$ cat config.mk
export PLATFORM = asap7
export DESIGN_NAME = adc_window_accumulator
export DESIGN_NICKNAME = d
export VERILOG_FILES = /design/src/rtl/adc_acc_pkg.sv /design/src/rtl/sync_fifo.sv /design/src/rtl/adc_window_accumulator.sv
export SDC_FILE = /design/constraint.sdc
export NUM_CORES = 1
export LEC_CHECK = 0
export ABC_AREA = 1
export BUFFER_PORTS_ARGS = -buffer_cell BUFx4_ASAP7_75t_R
export CORE_MARGIN = 1
export CORE_UTILIZATION = 40
export CORNER = TC
export CTS_BUF_LIST = BUFx4_ASAP7_75t_R
export DETAILED_ROUTE_END_ITERATION = 12
export PLACE_DENSITY = 0.55
export SLEW_MARGIN = 5
export SYNTH_ARGS = -nofsm -noshare
export SYNTH_HDL_FRONTEND = slang
export SYNTH_SLANG_ARGS = --single-unit
$ cat constraint.sdc
# times in ps, capacitances in fF
create_clock -name fpga_clk -period 1050 [get_ports fpga_clk]
set_input_delay 0 -clock fpga_clk [delete_from_list [all_inputs] [get_ports fpga_clk]]
set_output_delay 0 -clock fpga_clk [all_outputs]
set_load 3 [all_outputs]
$ cat src/rtl/adc_acc_pkg.sv
`default_nettype none
//==============================================================================
// Module  : adc_acc_pkg
// Brief   : Shared state encoding, RF channel mapping and result record layout
// Revision: 1.0 - initial release
//==============================================================================
package adc_acc_pkg;

    typedef enum logic [1:0] {
        ST_IDLE    = 2'd0,
        ST_ACCUM   = 2'd1,
        ST_COMMIT  = 2'd2,
        ST_DISCARD = 2'd3
    } state_t;

    localparam int c_ROT_W  = 10;
    localparam int c_CHAN_W = 2;

    localparam logic [3:0] c_RF_CH0 = 4'b0001;
    localparam logic [3:0] c_RF_CH1 = 4'b0010;
    localparam logic [3:0] c_RF_CH2 = 4'b0100;
    localparam logic [3:0] c_RF_CH3 = 4'b1000;

    // Record layout, LSB first: acc | cnt | chan | rot | sat
    function automatic int rec_w(input int cnt_w, input int acc_w);
        return 1 + c_ROT_W + c_CHAN_W + cnt_w + acc_w;
    endfunction

    function automatic int off_cnt(input int acc_w);
        return acc_w;
    endfunction

    function automatic int off_chan(input int cnt_w, input int acc_w);
        return acc_w + cnt_w;
    endfunction

    function automatic int off_rot(input int cnt_w, input int acc_w);
        return acc_w + cnt_w + c_CHAN_W;
    endfunction

    function automatic int off_sat(input int cnt_w, input int acc_w);
        return acc_w + cnt_w + c_CHAN_W + c_ROT_W;
    endfunction

    function automatic logic is_onehot4(input logic [3:0] v);
        return (v == c_RF_CH0) || (v == c_RF_CH1) ||
               (v == c_RF_CH2) || (v == c_RF_CH3);
    endfunction

    function automatic logic [1:0] chan_idx(input logic [3:0] v);
        logic [1:0] idx;
        case (v)
            c_RF_CH1: idx = 2'd1;
            c_RF_CH2: idx = 2'd2;
            c_RF_CH3: idx = 2'd3;
            default:  idx = 2'd0;
        endcase
        return idx;
    endfunction

endpackage
`default_nettype wire

$ cat src/rtl/sync_fifo.sv
`default_nettype none
//==============================================================================
// Module  : sync_fifo
// Brief   : Single-clock show-ahead FIFO with synchronous flush
// Revision: 1.0 - initial release
//==============================================================================
module sync_fifo #(
    parameter int WIDTH = 8,
    parameter int DEPTH = 8
) (
    input  logic             clk,
    input  logic             rst_n,
    input  logic             i_flush,
    input  logic             i_wr_en,
    input  logic [WIDTH-1:0] i_wr_data,
    input  logic             i_rd_en,
    output logic [WIDTH-1:0] o_rd_data,
    output logic             o_full,
    output logic             o_empty
);
    localparam int c_AW = $clog2(DEPTH);

    logic [c_AW:0]    r_wr_ptr;
    logic [c_AW:0]    r_rd_ptr;
    logic [WIDTH-1:0] r_mem [DEPTH];
    logic             w_do_wr;
    logic             w_do_rd;

    assign o_empty = (r_wr_ptr == r_rd_ptr);
    assign o_full  = (r_wr_ptr[c_AW] != r_rd_ptr[c_AW]) &&
                     (r_wr_ptr[c_AW-1:0] == r_rd_ptr[c_AW-1:0]);

    // A write into a full FIFO is allowed when the head leaves in the same cycle
    assign w_do_wr = i_wr_en & (~o_full | i_rd_en);
    assign w_do_rd = i_rd_en & ~o_empty;

    assign o_rd_data = r_mem[r_rd_ptr[c_AW-1:0]];

    always_ff @(posedge clk or negedge rst_n) begin
        if (!rst_n) begin
            r_wr_ptr <= '0;
            r_rd_ptr <= '0;
        end else if (i_flush) begin
            r_wr_ptr <= '0;
            r_rd_ptr <= '0;
        end else begin
            if (w_do_wr) r_wr_ptr <= r_wr_ptr + 1'b1;
            if (w_do_rd) r_rd_ptr <= r_rd_ptr + 1'b1;
        end
    end

    always_ff @(posedge clk) begin
        if (w_do_wr && !i_flush) r_mem[r_wr_ptr[c_AW-1:0]] <= i_wr_data;
    end

endmodule
`default_nettype wire

$ cat src/rtl/adc_window_accumulator.sv
`default_nettype none
//==============================================================================
// Module  : adc_window_accumulator
// Brief   : Sums ADC samples per adc_en window and queues tagged result records
// Revision: 1.0 - initial release
//==============================================================================
module adc_window_accumulator
    import adc_acc_pkg::*;
#(
    parameter int ADC_W      = 12,
    parameter int ACC_W      = 20,
    parameter int CNT_W      = 10,
    parameter int FIFO_DEPTH = 8
) (
    input  logic                fpga_clk,
    input  logic                rst_n,
    input  logic                sys_init_ctrl,
    input  logic                adc_en,
    input  logic [3:0]          rf_sw,
    input  logic [c_ROT_W-1:0]  rot_count,
    input  logic [ADC_W-1:0]    adc_data,
    input  logic                adc_valid,
    input  logic                res_ready,
    output logic                res_valid,
    output logic [ACC_W-1:0]    res_sum,
    output logic [CNT_W-1:0]    res_cnt,
    output logic [c_CHAN_W-1:0] res_chan,
    output logic [c_ROT_W-1:0]  res_rot,
    output logic                res_sat,
    output logic                ovf_err,
    output logic                sel_err
);
    localparam int c_REC_W    = rec_w(CNT_W, ACC_W);
    localparam int c_OFF_ACC  = 0;
    localparam int c_OFF_CNT  = off_cnt(ACC_W);
    localparam int c_OFF_CHAN = off_chan(CNT_W, ACC_W);
    localparam int c_OFF_ROT  = off_rot(CNT_W, ACC_W);
    localparam int c_OFF_SAT  = off_sat(CNT_W, ACC_W);

    state_t              r_state;
    logic                r_adc_en_q;
    logic [ACC_W-1:0]    r_acc;
    logic [CNT_W-1:0]    r_cnt;
    logic [c_CHAN_W-1:0] r_chan;
    logic [c_ROT_W-1:0]  r_rot;
    logic                r_sat;
    logic                r_ovf_err;
    logic                r_sel_err;

    logic                w_rise;
    logic                w_fall;
    logic [ACC_W:0]      w_acc_sum;
    logic                w_acc_ovf;
    logic [ACC_W-1:0]    w_acc_next;
    logic                w_cnt_max;
    logic [CNT_W-1:0]    w_cnt_next;
    logic                w_push;
    logic                w_pop;
    logic                w_drop;
    logic                w_full;
    logic                w_empty;
    logic [c_REC_W-1:0]  w_push_rec;
    logic [c_REC_W-1:0]  w_fifo_q;
    logic [c_REC_W-1:0]  w_head;

    assign w_rise = adc_en & ~r_adc_en_q;
    assign w_fall = ~adc_en & r_adc_en_q;

    assign w_acc_sum  = {1'b0, r_acc} + (ACC_W+1)'(adc_data);
    assign w_acc_ovf  = w_acc_sum[ACC_W];
    assign w_acc_next = w_acc_ovf ? '1 : w_acc_sum[ACC_W-1:0];
    assign w_cnt_max  = &r_cnt;
    assign w_cnt_next = w_cnt_max ? r_cnt : r_cnt + {{(CNT_W-1){1'b0}}, 1'b1};

    assign w_push = (r_state == ST_COMMIT);
    assign w_pop  = ~w_empty & res_ready;
    assign w_drop = w_push & w_full & ~w_pop;

    always_comb begin
        w_push_rec = '0;
        w_push_rec[c_OFF_ACC  +: ACC_W]    = r_acc;
        w_push_rec[c_OFF_CNT  +: CNT_W]    = r_cnt;
        w_push_rec[c_OFF_CHAN +: c_CHAN_W] = r_chan;
        w_push_rec[c_OFF_ROT  +: c_ROT_W]  = r_rot;
        w_push_rec[c_OFF_SAT]              = r_sat;
    end

    always_ff @(posedge fpga_clk or negedge rst_n) begin
        if (!rst_n) begin
            r_state    <= ST_IDLE;
            r_adc_en_q <= 1'b0;
            r_acc      <= '0;
            r_cnt      <= '0;
            r_chan     <= '0;
            r_rot      <= '0;
            r_sat      <= 1'b0;
            r_ovf_err  <= 1'b0;
            r_sel_err  <= 1'b0;
        end else if (sys_init_ctrl) begin
            r_state    <= ST_IDLE;
            r_adc_en_q <= 1'b0;
            r_acc      <= '0;
            r_cnt      <= '0;
            r_chan     <= '0;
            r_rot      <= '0;
            r_sat      <= 1'b0;
            r_ovf_err  <= 1'b0;
            r_sel_err  <= 1'b0;
        end else begin
            r_adc_en_q <= adc_en;
            if (w_drop) r_ovf_err <= 1'b1;
            case (r_state)
                ST_IDLE: begin
                    if (w_rise) begin
                        if (is_onehot4(rf_sw)) begin
                            r_state <= ST_ACCUM;
                            r_acc   <= adc_valid ? ACC_W'(adc_data) : '0;
                            r_cnt   <= CNT_W'(adc_valid);
                            r_chan  <= chan_idx(rf_sw);
                            r_rot   <= rot_count;
                            r_sat   <= 1'b0;
                        end else begin
                            r_sel_err <= 1'b1;
                            r_state   <= ST_DISCARD;
                        end
                    end
                end
                ST_ACCUM: begin
                    // adc_en_q is always high here, so "not fall" means adc_en is high
                    if (w_fall) begin
                        r_state <= ST_COMMIT;
                    end else if (adc_valid) begin
                        r_acc <= w_acc_next;
                        r_cnt <= w_cnt_next;
                        if (w_acc_ovf || w_cnt_max) r_sat <= 1'b1;
                    end
                end
                ST_COMMIT: begin
                    r_state <= ST_IDLE;
                end
                ST_DISCARD: begin
                    if (w_fall) r_state <= ST_IDLE;
                end
                default: begin
                    r_state <= ST_IDLE;
                end
            endcase
        end
    end

    sync_fifo #(
        .WIDTH (c_REC_W),
        .DEPTH (FIFO_DEPTH)
    ) u_fifo (
        .clk       (fpga_clk),
        .rst_n     (rst_n),
        .i_flush   (sys_init_ctrl),
        .i_wr_en   (w_push),
        .i_wr_data (w_push_rec),
        .i_rd_en   (w_pop),
        .o_rd_data (w_fifo_q),
        .o_full    (w_full),
        .o_empty   (w_empty)
    );

    assign w_head    = w_empty ? '0 : w_fifo_q;
    assign res_valid = ~w_empty;
    assign res_sum   = w_head[c_OFF_ACC  +: ACC_W];
    assign res_cnt   = w_head[c_OFF_CNT  +: CNT_W];
    assign res_chan  = w_head[c_OFF_CHAN +: c_CHAN_W];
    assign res_rot   = w_head[c_OFF_ROT  +: c_ROT_W];
    assign res_sat   = w_head[c_OFF_SAT];
    assign ovf_err   = r_ovf_err;
    assign sel_err   = r_sel_err;

endmodule
`default_nettype wire

==> metrics.txt, run 1 <==
Nets 2423; hold path depth 7; share of layout cells above drive strength 1 a little under a third; outcome finished, final reports clean; CP endpoint kind primary output; Core Area 736 um^2; vias in the first global route about 19000; I/O pin total 78; Worst-Margin Slew 274 ps; Ys Warns 1; IO buf count 77; average wire per standard cell approximately 2.6 um; Worst EP required 1050 ps; share of the synthesized area in the top cell type about 34%; die area 861 um^2; Post-Syn Instances 2159; Hold Path Class input pin to flop; pre-CTS setup slack 503 ps; gpl congestion 0.533; CP max FO 46; largest net degree at the start of global routing approximately 90; fmax 1.65 GHz; max_cap viols 0; Setup Buffers After CTS 0; register area share after synthesis just over 40%; hold endpoint r_rot[6]$_DFFE_PN0P_; Yosys reg bits 400; Setup Crit Path Kind flop to primary output; first-pass GRT wire length 10.5 mm; Hold Violations, Final 0; Non-Filler Instances 2701; Avg Inst Size Synth ~0.14 um^2; commonest cells in the netlist DFFHQNx1, NAND2x1, OAI21x1, AO21x1, OA21x2; Slew Viols, Final 0; Site Rows 100; Setup Skew ~8.6 ps; Die Height 29.3 um; hold_ws 10.4 ps; Final ANT Viol Nets 0; Power per Cell Area between 4000 and 5000 nW/um^2; Final setup viols 0; DRC 0; Placed Area 306 um^2; minimum clock period 605 ps; fin crit share roughly 58%; area of the mapped netlist 299 um^2; Area Growth Syn to Fin 10.7%; CTS clk-pin slew, worst paths 18 ps; final setup margin 445 ps; Leakage Power 312 nW; Tot Pwr 1.60 mW; post-synthesis cell type count 37; clock buffer count from CTS 75; Max transition margin 14.4%; Iter 0 DRT Violations 300; RSZ-0062 raised after global routing no; Final Instance Area 331 um^2; cell with the most instances after synthesis DFFHQNx1; CTS Hold Bufs 161; clock tree buffer depth 3; Async SR Flop Fraction 14.0%; total track usage 9.61%; TNS Setup 0 ps; Util after Layout 44.9%; area leader, netlist DFFHQNx1; Post-DP HPWL 4.05 mm; n_diodes 0; DR pass1 iterations 6; Main synth FF type DFFHQNx1; Arrival @ worst endpoint about 600 ps; worst skew pair latency 105 ps; worst hold start rot_count[6]; CTS Sinks 400; total gr overflow 0; reg-to-reg startpoint u_fifo.r_wr_ptr[2]$_DFFE_PN0P_; Worst VDD drop ~1600 uV; H-tree depth 3; Worst R2R Setup Slack around 500 ps; top cells by area, synth DFFHQNx1, OAI21x1, NAND2x1; startpoint types flop; Via density 7.58; Cells after DPL 2403; via count 20500; worst r2r path cells 8; Root Buffer BUFx4; Initial Util about two fifths; final WL 6.91 mm; end of the worst register-to-register path u_fifo.r_mem[7][27]$_DFFE_PP_; CTS tree done; Die Wd around 29 um
==> routing by layer <==
metal,GRT usage (%),vias to the layer above,wire (um)
M7,0,-,0
M6,0,0,0
M4,1.73,139,471
M2,22.6,11700,2830
M1,-,7748,-
M5,1.89,0,131
M3,20.3,843,3470
==> power breakdown <==
part | switching, mW | leakage [nW] | internal, mW | total (mW)
Sequential | 0.0685 | 82.4 | 0.584 | 0.652
Clock | 0.172 | 15.6 | 0.213 | 0.384
Combinational | 0.304 | 214 | 0.259 | 0.563
Total | 0.544 | 312 | 1.06 | 1.60
==> cells in the final DEF (no fill, tap or decap), drive strengths merged <==
master,n
BUF,388
DFFHQN,344
NAND2,327
OAI21,309
AO21,243
OA21,226
INV,105
NOR2,97
NAND3,92
DFFASRHQN,56
TIEHI,56
OA211,45
AOI21,39
AND3,30
AND2,22
XOR2,19
XNOR2,17
AO22,10
OR3,7
AND4,5
NOR3,4
OAI22,3
AO32,2
OR2,1
AOI22,1
OR4,1
FA,1
==> final cells by class <==
type	instances	area, um^2
inverter	93	4.29
fill	3734	405
tie	56	2.45
tap	251	7.32
clock inverter	12	0.744
clock buffer	125	12.8
timing repair buffer	263	22.1
sequential	400	122
multi-input combinational	1501	160
==> critical path, cell delays in order (launching register included) <==
cell and delay [ps]:
DFFASRHQNx1 62, BUFx3 59, NOR2x1 42, INVx3 69, BUFx3 100, OA21x2 48, OA21x2 23, NAND2x1 8
OA211x2 37, BUFx4 30
==> sequential cells by signal (all words and copies together) (netlist names) <==
name	cells
r_acc	20
r_state	2
r_chan	2
u_fifo.r_wr_ptr	4
r_cnt	10
r_rot	10
sel_err	1
r_sat	1
u_fifo.r_mem	344
r_adc_en_q	1
u_fifo.r_rd_ptr	4
ovf_err	1
==> worst max-delay path by stage <==
stage | from | end | slack (ps) | cells after the start
after CTS | u_fifo.r_rd_ptr[0]$_DFFE_PN0P_ | res_sum[0] | 429 | 9
after global routing | u_fifo.r_rd_ptr[0]$_DFFE_PN0P_ | res_sum[0] | 415 | 9
final | u_fifo.r_rd_ptr[0]$_DFFE_PN0P_ | res_rot[8] | 445 | 9
after global placement | u_fifo.r_wr_ptr[2]$_DFFE_PN0P_ | u_fifo.r_mem[7][26]$_DFFE_PP_ | 514 | 8
after detailed placement | u_fifo.r_wr_ptr[2]$_DFFE_PN0P_ | u_fifo.r_mem[7][40]$_DFFE_PP_ | 503 | 8
after floorplan | r_acc[0]$_DFFE_PN0P_ | r_acc[10]$_DFFE_PN0P_ | 691 | 11
==> cells by family after synthesis <==
kind of cell,after synthesis,share of synthesized area (%)
buffers and inverters,257,5.94
adders and majority gates,1,0.0683
AOI/OAI and AO/OA,878,30.9
other,1,0.0146
and+or+nand+nor,586,20.5
xor gates and xnor gates,36,1.94
DFF,400,40.6
Power figures use the tool's default switching activity.
==> run 2: changes to the inputs <==
--- a/config.mk
+++ b/config.mk
@@ -12,7 +12,7 @@
 export CORNER = TC
 export CTS_BUF_LIST = BUFx4_ASAP7_75t_R
 export DETAILED_ROUTE_END_ITERATION = 12
-export PLACE_DENSITY = 0.55
+export PLACE_DENSITY = 0.57
 export SLEW_MARGIN = 5
 export SYNTH_ARGS = -nofsm -noshare
 export SYNTH_HDL_FRONTEND = slang
==> constraint.sdc (replaced) <==
# times in ps, capacitances in fF
create_clock -name fpga_clk -period 510 [get_ports fpga_clk]
set_input_delay 0 -clock fpga_clk [delete_from_list [all_inputs] [get_ports fpga_clk]]
set_output_delay 0 -clock fpga_clk [all_outputs]
set_load 3 [all_outputs]
==> run 2 against run 1 <==
Compared with the run above: largest cell class unchanged; via count up 0.54%; first-iteration DRC count decreased by 10%; routed wire length fell by 0.43%; clock skew decreased by 0.59 ps; largest power group unchanged; register-to-register slack lost 420 ps; critical path depth is 1 lower; critical endpoint is now res_sum[7]; die area unchanged; combinational power rose by 110%; flip-flop and latch count did not move; power grew 100%; worst setup slack worse by 440 ps.
==> metrics.txt, run 2 (same netlist as run 1, synthesis figures left out) <==
outcome finished, final reports clean (unchanged); # fillers 3756 (was 3734); Worst R2R Setup Slack 83 ps (was 499 ps); hold_ws 8.95 ps (was 10.4 ps); via count 20600 (was 20500); CTS Hold Bufs 163 (was 161); Crit path largest cell delay 80 ps (was 100 ps); Leakage Power 319 nW (was 312 nW); commonest non-fill, non-tap cells in the layout DFFHQNx1, NAND2x1, OAI21x1 (unchanged); Max transition margin 30.8% (was 14.4%); Setup Buffers After CTS 0 (unchanged); hold path depth 8 (was 7); clock tree buffer depth 3 (unchanged); n_diodes 0 (unchanged); CTS clk-pin slew, worst paths 18 ps (about the same); CP top delay family buffers and inverters (unchanged); end of the worst register-to-register path r_acc[5]$_DFFE_PN0P_ (was u_fifo.r_mem[7][27]$_DFFE_PP_); M2 WL 2.86 mm (was 2.83 mm); Worst VDD drop 3780 uV (was 1560 uV); DRC 0 (unchanged); Initial Util 40.6% (unchanged); first-pass GRT wire length 10.5 mm (about the same); CP endpoint kind primary output (unchanged); Worst path slowest cell DFFASRHQNx1 (was BUFx3); largest net degree at the start of global routing 89 (unchanged); Nets 2443 (was 2423); Power per Cell Area 9830 nW/um^2 (was 4830 nW/um^2); Register Area 122 um^2 (unchanged); fin crit share 99.5%; vias in the first global route 18900 (was 19100); Setup Crit Path Kind flop to primary output (unchanged); critical path, cell by cell NOR2x1 > INVx3 > BUFx10 > BUFx3 > OA21x2 > NAND2x1 > OA211x2 > BUFx4 (was BUFx3 > NOR2x1 > INVx3 > BUFx3 > OA21x2 > OA21x2 > NAND2x1 > OA211x2 > BUFx4); Hold Path Class input pin to flop (unchanged); CTS tree done (unchanged); WL M3 3.41 mm (was 3.47 mm); IO buf count 77 (unchanged); Core Area 736 um^2 (unchanged); minimum clock period 508 ps; gpl congestion 0.547 (was 0.533); hold endpoint r_acc[13]$_DFFE_PN0P_ (was r_rot[6]$_DFFE_PN0P_); DR pass1 iterations 4 (was 6); Post-DP HPWL 4.16 mm (was 4.05 mm); Iter 0 DRT Violations 269 (was 300); Area Growth Syn to Fin 11.4% (was 10.7%); worst r2r path cells 9 (was 8); average wire per standard cell 2.53 um (was 2.56 um); Via density 7.58 (about the same); Root Buffer BUFx4 (unchanged); Worst EP required 510 ps (was 1050 ps); Hold Violations, Final 0 (unchanged); final WL 6.88 mm (was 6.91 mm); M4 wire length 480 um (was 471 um); share of layout cells above drive strength 1 31.5% (was 31.2%); most common cell after layout, fill and taps aside DFFHQNx1 (unchanged); max_cap viols 0 (unchanged); Site Rows 100 (unchanged); Setup Skew 7.96 ps (was 8.55 ps); Final setup viols 0 (unchanged); clock buffer count from CTS 75 (unchanged); Die Height 29.3 um (unchanged); area of the multi-input gates 160 um^2 (unchanged); Slew Viols, Final 0 (unchanged); die area 861 um^2 (unchanged); RSZ-0062 raised after global routing no (unchanged); total track usage 9.59% (was 9.61%); Buf/Inv on CP 4 (unchanged); total gr overflow 0 (unchanged); Die Wd 29.3 um (unchanged); worst skew pair latency 104 ps (was 105 ps); TNS Setup 0 ps (unchanged); worst hold start adc_data[11] (was rot_count[6]); Final ANT Viol Nets 0 (unchanged); Worst-Margin Slew 221 ps (was 274 ps); Arrival @ worst endpoint 508 ps (was 605 ps); reg-to-reg startpoint r_state[0]$_DFFE_PN0P_ (was u_fifo.r_wr_ptr[2]$_DFFE_PN0P_); I/O pin total 78 (unchanged); startpoint types flop (unchanged); H-tree depth 3 (unchanged); CTS Sinks 400 (unchanged); CP max FO 31 (was 46); fmax 1.97 GHz; max FFs per register 344 (unchanged)
run 2: changes by cell type in the layout (fill, tap and decap cells not counted), sizes merged:
cell | previous run | this run
BUF | 388 | 396
INV | 105 | 111
run 2: power by group:
| group | leakage [nW] | internal, mW | total, mW | switching (mW) |
|---|---|---|---|---|
| logic | 222 | 0.545 | 1.18 | 0.632 |
| registers | 82.4 | 1.20 | 1.34 | 0.141 |
| clock network | 14.5 | 0.400 | 0.754 | 0.354 |
| total | 319 | 2.15 | 3.27 | 1.13 |
run 2: how the worst max path moves through the flow:
stage / to / start / slack (ps) / depth (start not counted)
2_1_floorplan: r_acc[10]$_DFFE_PN0P_ / r_acc[0]$_DFFE_PN0P_ / 151 / 11
3_3_place_gp: r_cnt[5]$_DFFE_PN0P_ / r_cnt[2]$_DFFE_PN0P_ / 105 / 11
3_5_place_dp: r_acc[13]$_DFFE_PN0P_ / r_state[0]$_DFFE_PN0P_ / 101 / 10
4_1_cts: res_sum[7] / u_fifo.r_rd_ptr[0]$_DFFE_PN0P_ / 28 / 8
5_1_grt: res_sum[7] / u_fifo.r_rd_ptr[0]$_DFFE_PN0P_ / 0.07 / 8
6_report: res_sum[7] / u_fifo.r_rd_ptr[0]$_DFFE_PN0P_ / 2 / 8
run 2: cell type report:
cell class                      instances  area share (%)
Sequential cell                       400            36.5
Inverter                               93            1.29
Tap cell                              251            2.20
Multi-Input combinational cell       1501            47.9
Clock inverter                         18           0.324
Tie cell                               56           0.735
Clock buffer                          113            3.46
Timing Repair Buffer                  283            7.57
run 2: stage by stage:
stage / utilization (%) / total power, mW / setup WS [ps] / std cells / instance area (um^2)
final: 45.2 / 3.27 / 2.48 / 2715 / 333
after CTS: 45.2 / 3.29 / 28.1 / 2714 / 333
after global placement: 41.9 / 2.50 / 105 / 2420 / 308
after global routing: 45.2 / 3.39 / 0.0727 / 2715 / 333
after detailed placement: 41.9 / 2.51 / 101 / 2420 / 308
after floorplan: - / 2.30 / 151 / 2214 / 301
run 2: routing by layer:
metal / part of all wire, % / track usage, % / vias up
M1: - / - / 7782
M2: 42 / 23.2 / 11800
M3: 50 / 19.8 / 884
M4: 7.0 / 1.79 / 132
M5: 1.8 / 1.78 / 0
M6: 0 / 0 / 0
M7: 0 / 0 / -
run 2: worst reg2reg max path: stages (launching register included):
cell and delay (ps):
DFFASRHQNx1 87, NAND2x1 37, NOR2x1 31, AND2x2 32
NOR2x1 15, BUFx3 35, AND3x1 53, INVx1 64
OAI21x1 33, BUFx2 24
==> run 3: changes to the inputs <==
--- a/config.mk
+++ b/config.mk
@@ -10,7 +10,7 @@
 export CORE_MARGIN = 1
 export CORE_UTILIZATION = 40
 export CORNER = TC
-export CTS_BUF_LIST = BUFx4_ASAP7_75t_R
+export CTS_BUF_LIST = BUFx8_ASAP7_75t_R BUFx16f_ASAP7_75t_R
 export DETAILED_ROUTE_END_ITERATION = 12
 export PLACE_DENSITY = 0.57
 export SLEW_MARGIN = 5
==> run 3 against run 2 <==
Compared with the run above: combinational power hardly changed; highest routed layer unchanged; sequential share of layout area rose by 0.33 points; power is 0.28% lower; via count down 2.6%; first-iteration DRC count increased by 35%; non-clock buffer count shrank 14; sequential power hardly changed; clock skew is 3.1 ps higher; worst hold slack worse by 0.44 ps; die area unchanged.
==> metrics.txt, run 3 (same netlist as run 1, synthesis figures left out) <==
outcome finished, final reports clean (unchanged); hold_ws 8.51 ps (was 8.95 ps); minimum clock period 507 ps (was 508 ps); IO buf count 77 (unchanged); max_cap viols 0 (unchanged); reg-to-reg startpoint r_state[0]$_DFFE_PN0P_ (unchanged); vias in the first global route 18300 (was 18900); worst skew pair latency 99 ps (was 104 ps); clock buffer count from CTS 24 (was 75); I/O pin total 78 (unchanged); CTS Sinks 400 (unchanged); Worst VDD drop 4310 uV (was 3780 uV); Worst-Margin Slew 211 ps (was 221 ps); largest net degree at the start of global routing 89 (unchanged); fmax 1.97 GHz (about the same); critical path, cell by cell NOR2x1 > INVx3 > BUFx10 > BUFx3 > OA21x2 > NAND2x1 > OA211x2 > BUFx4 (unchanged); Via density 7.67 (was 7.58); RSZ-0062 raised after global routing no (unchanged); Core Area 736 um^2 (unchanged); gpl congestion 0.547 (unchanged); clock tree buffer depth 3 (unchanged); Final ANT Viol Nets 0 (unchanged); CP max FO 31 (unchanged); die area 861 um^2 (unchanged); Final setup viols 0 (unchanged); Nets 2378 (was 2443); final WL 6.74 mm (was 6.88 mm); Hold Violations, Final 0 (unchanged); Die Height 29.3 um (unchanged); total gr overflow 0 (unchanged); average wire per standard cell 2.58 um (was 2.53 um); Post-DP HPWL 4.16 mm (unchanged); CTS clk-pin slew, worst paths 17 ps (was 18 ps); CP endpoint kind primary output (unchanged); Initial Util 40.6% (unchanged); Leakage Power 319 nW (about the same); max FFs per register 344 (unchanged); startpoint types flop (unchanged); DRC 0 (unchanged); Die Wd 29.3 um (unchanged); Setup Crit Path Kind flop to primary output (unchanged); CTS tree done (unchanged); via count 20100 (was 20600); n_diodes 0 (unchanged); Slew Viols, Final 0 (unchanged); share of layout cells above drive strength 1 28.6% (was 31.5%); TNS Setup 0 ps (unchanged); Site Rows 100 (unchanged); total track usage 9.32% (was 9.59%); worst hold start adc_valid (was adc_data[11]); Area Growth Syn to Fin 10.4% (was 11.4%); Root Buffer BUFx8 (was BUFx4); Setup Skew 11.0 ps (was 7.96 ps); Hold Path Class input pin to flop (unchanged); DR pass1 iterations 5 (was 4); launch point of the critical path u_fifo.r_rd_ptr[0]$_DFFE_PN0P_ (unchanged); Power per Cell Area 9890 nW/um^2 (was 9830 nW/um^2); commonest non-fill, non-tap cells in the layout DFFHQNx1, NAND2x1, OAI21x1 (unchanged); H-tree depth 1 (was 3); CP top delay family buffers and inverters (unchanged); Arrival @ worst endpoint 507 ps (was 508 ps); Iter 0 DRT Violations 362 (was 269); most common cell after layout, fill and taps aside DFFHQNx1 (unchanged); Crit path largest cell delay 80 ps (about the same); Buf/Inv on CP 4 (unchanged); Worst EP required 510 ps (about the same); Worst path slowest cell DFFASRHQNx1 (unchanged); first-pass GRT wire length 10.3 mm (was 10.5 mm); Max transition margin 34.0% (was 30.8%); fin crit share 99.5% (about the same)
==> run 3: cell type report <==
cell class,instances,area (um^2)
clock buffer,32,9.39
clock inverter,12,1.34
fill,3647,406
inverter,93,4.29
multi-input combinational,1501,160
sequential,400,122
tap,251,7.32
tie,56,2.45
timing repair buffer,269,24.1
==> run 3: routing by layer <==
metal	vias up	global-route usage [%]	wire length, um
M1	7617	-	-
M2	11600	22.9	2850
M3	779	19.8	3380
M4	99	1.28	399
M5	0	1.03	104
M6	0	0	0
M7	-	0	0
==> run 3: report_power, final <==
| group | internal, mW | switching (mW) | total [mW] |
|---|---|---|---|
| Clock | 0.398 | 0.348 | 0.747 |
| Sequential | 1.20 | 0.141 | 1.34 |
| Combinational | 0.543 | 0.631 | 1.17 |
| Total | 2.14 | 1.12 | 3.26 |
==> run 3: worst reg2reg max path, stage delays in order, from the launching register on <==
cell and delay, ps:
DFFASRHQNx1 87, NAND2x1 37, NOR2x1 30, AND2x2 32, NOR2x1 15, BUFx3 36
AND3x1 51, INVx1 63, OAI21x1 33, BUFx2 24
==> run 3: worst paths after layout <==
| kind | depth (start not counted) | end | slack, ps |
|---|---|---|---|
| min | 6 | r_cnt[0]$_DFFE_PN0P_ | 9 |
| max in group asynchronous | 9 | r_acc[3]$_DFFE_PN0P_ | 386 |
| max | 8 | res_sum[7] | 3 |
| max reg2reg | 9 | r_acc[2]$_DFFE_PN0P_ | 83 |
| min reg2reg | 1 | u_fifo.r_mem[4][34]$_DFFE_PP_ | 51 |
| min in group asynchronous | 8 | u_fifo.r_rd_ptr[0]$_DFFE_PN0P_ | 18 |
==> run 3: what timing repair did <==
action / CTS / global route
hold buffers: 150 / 0
endpoints found under the hold margin: 102 / 0
setup buffers: 0 / 0
==> run 3: stage by stage <==
| step | setup slack [ps] | utilization [%] | instances | cell area [um^2] | power [mW] |
|---|---|---|---|---|---|
| final | 2.74 | 44.8 | 2614 | 330 | 3.26 |
| after detailed placement | 101 | 41.9 | 2420 | 308 | 2.51 |
| after global routing | 9.22 | 44.8 | 2614 | 330 | 3.37 |
| after CTS | 34.5 | 44.8 | 2614 | 330 | 3.28 |
| after floorplan | 151 | - | 2214 | 301 | 2.30 |
| after global placement | 105 | 41.9 | 2420 | 308 | 2.50 |
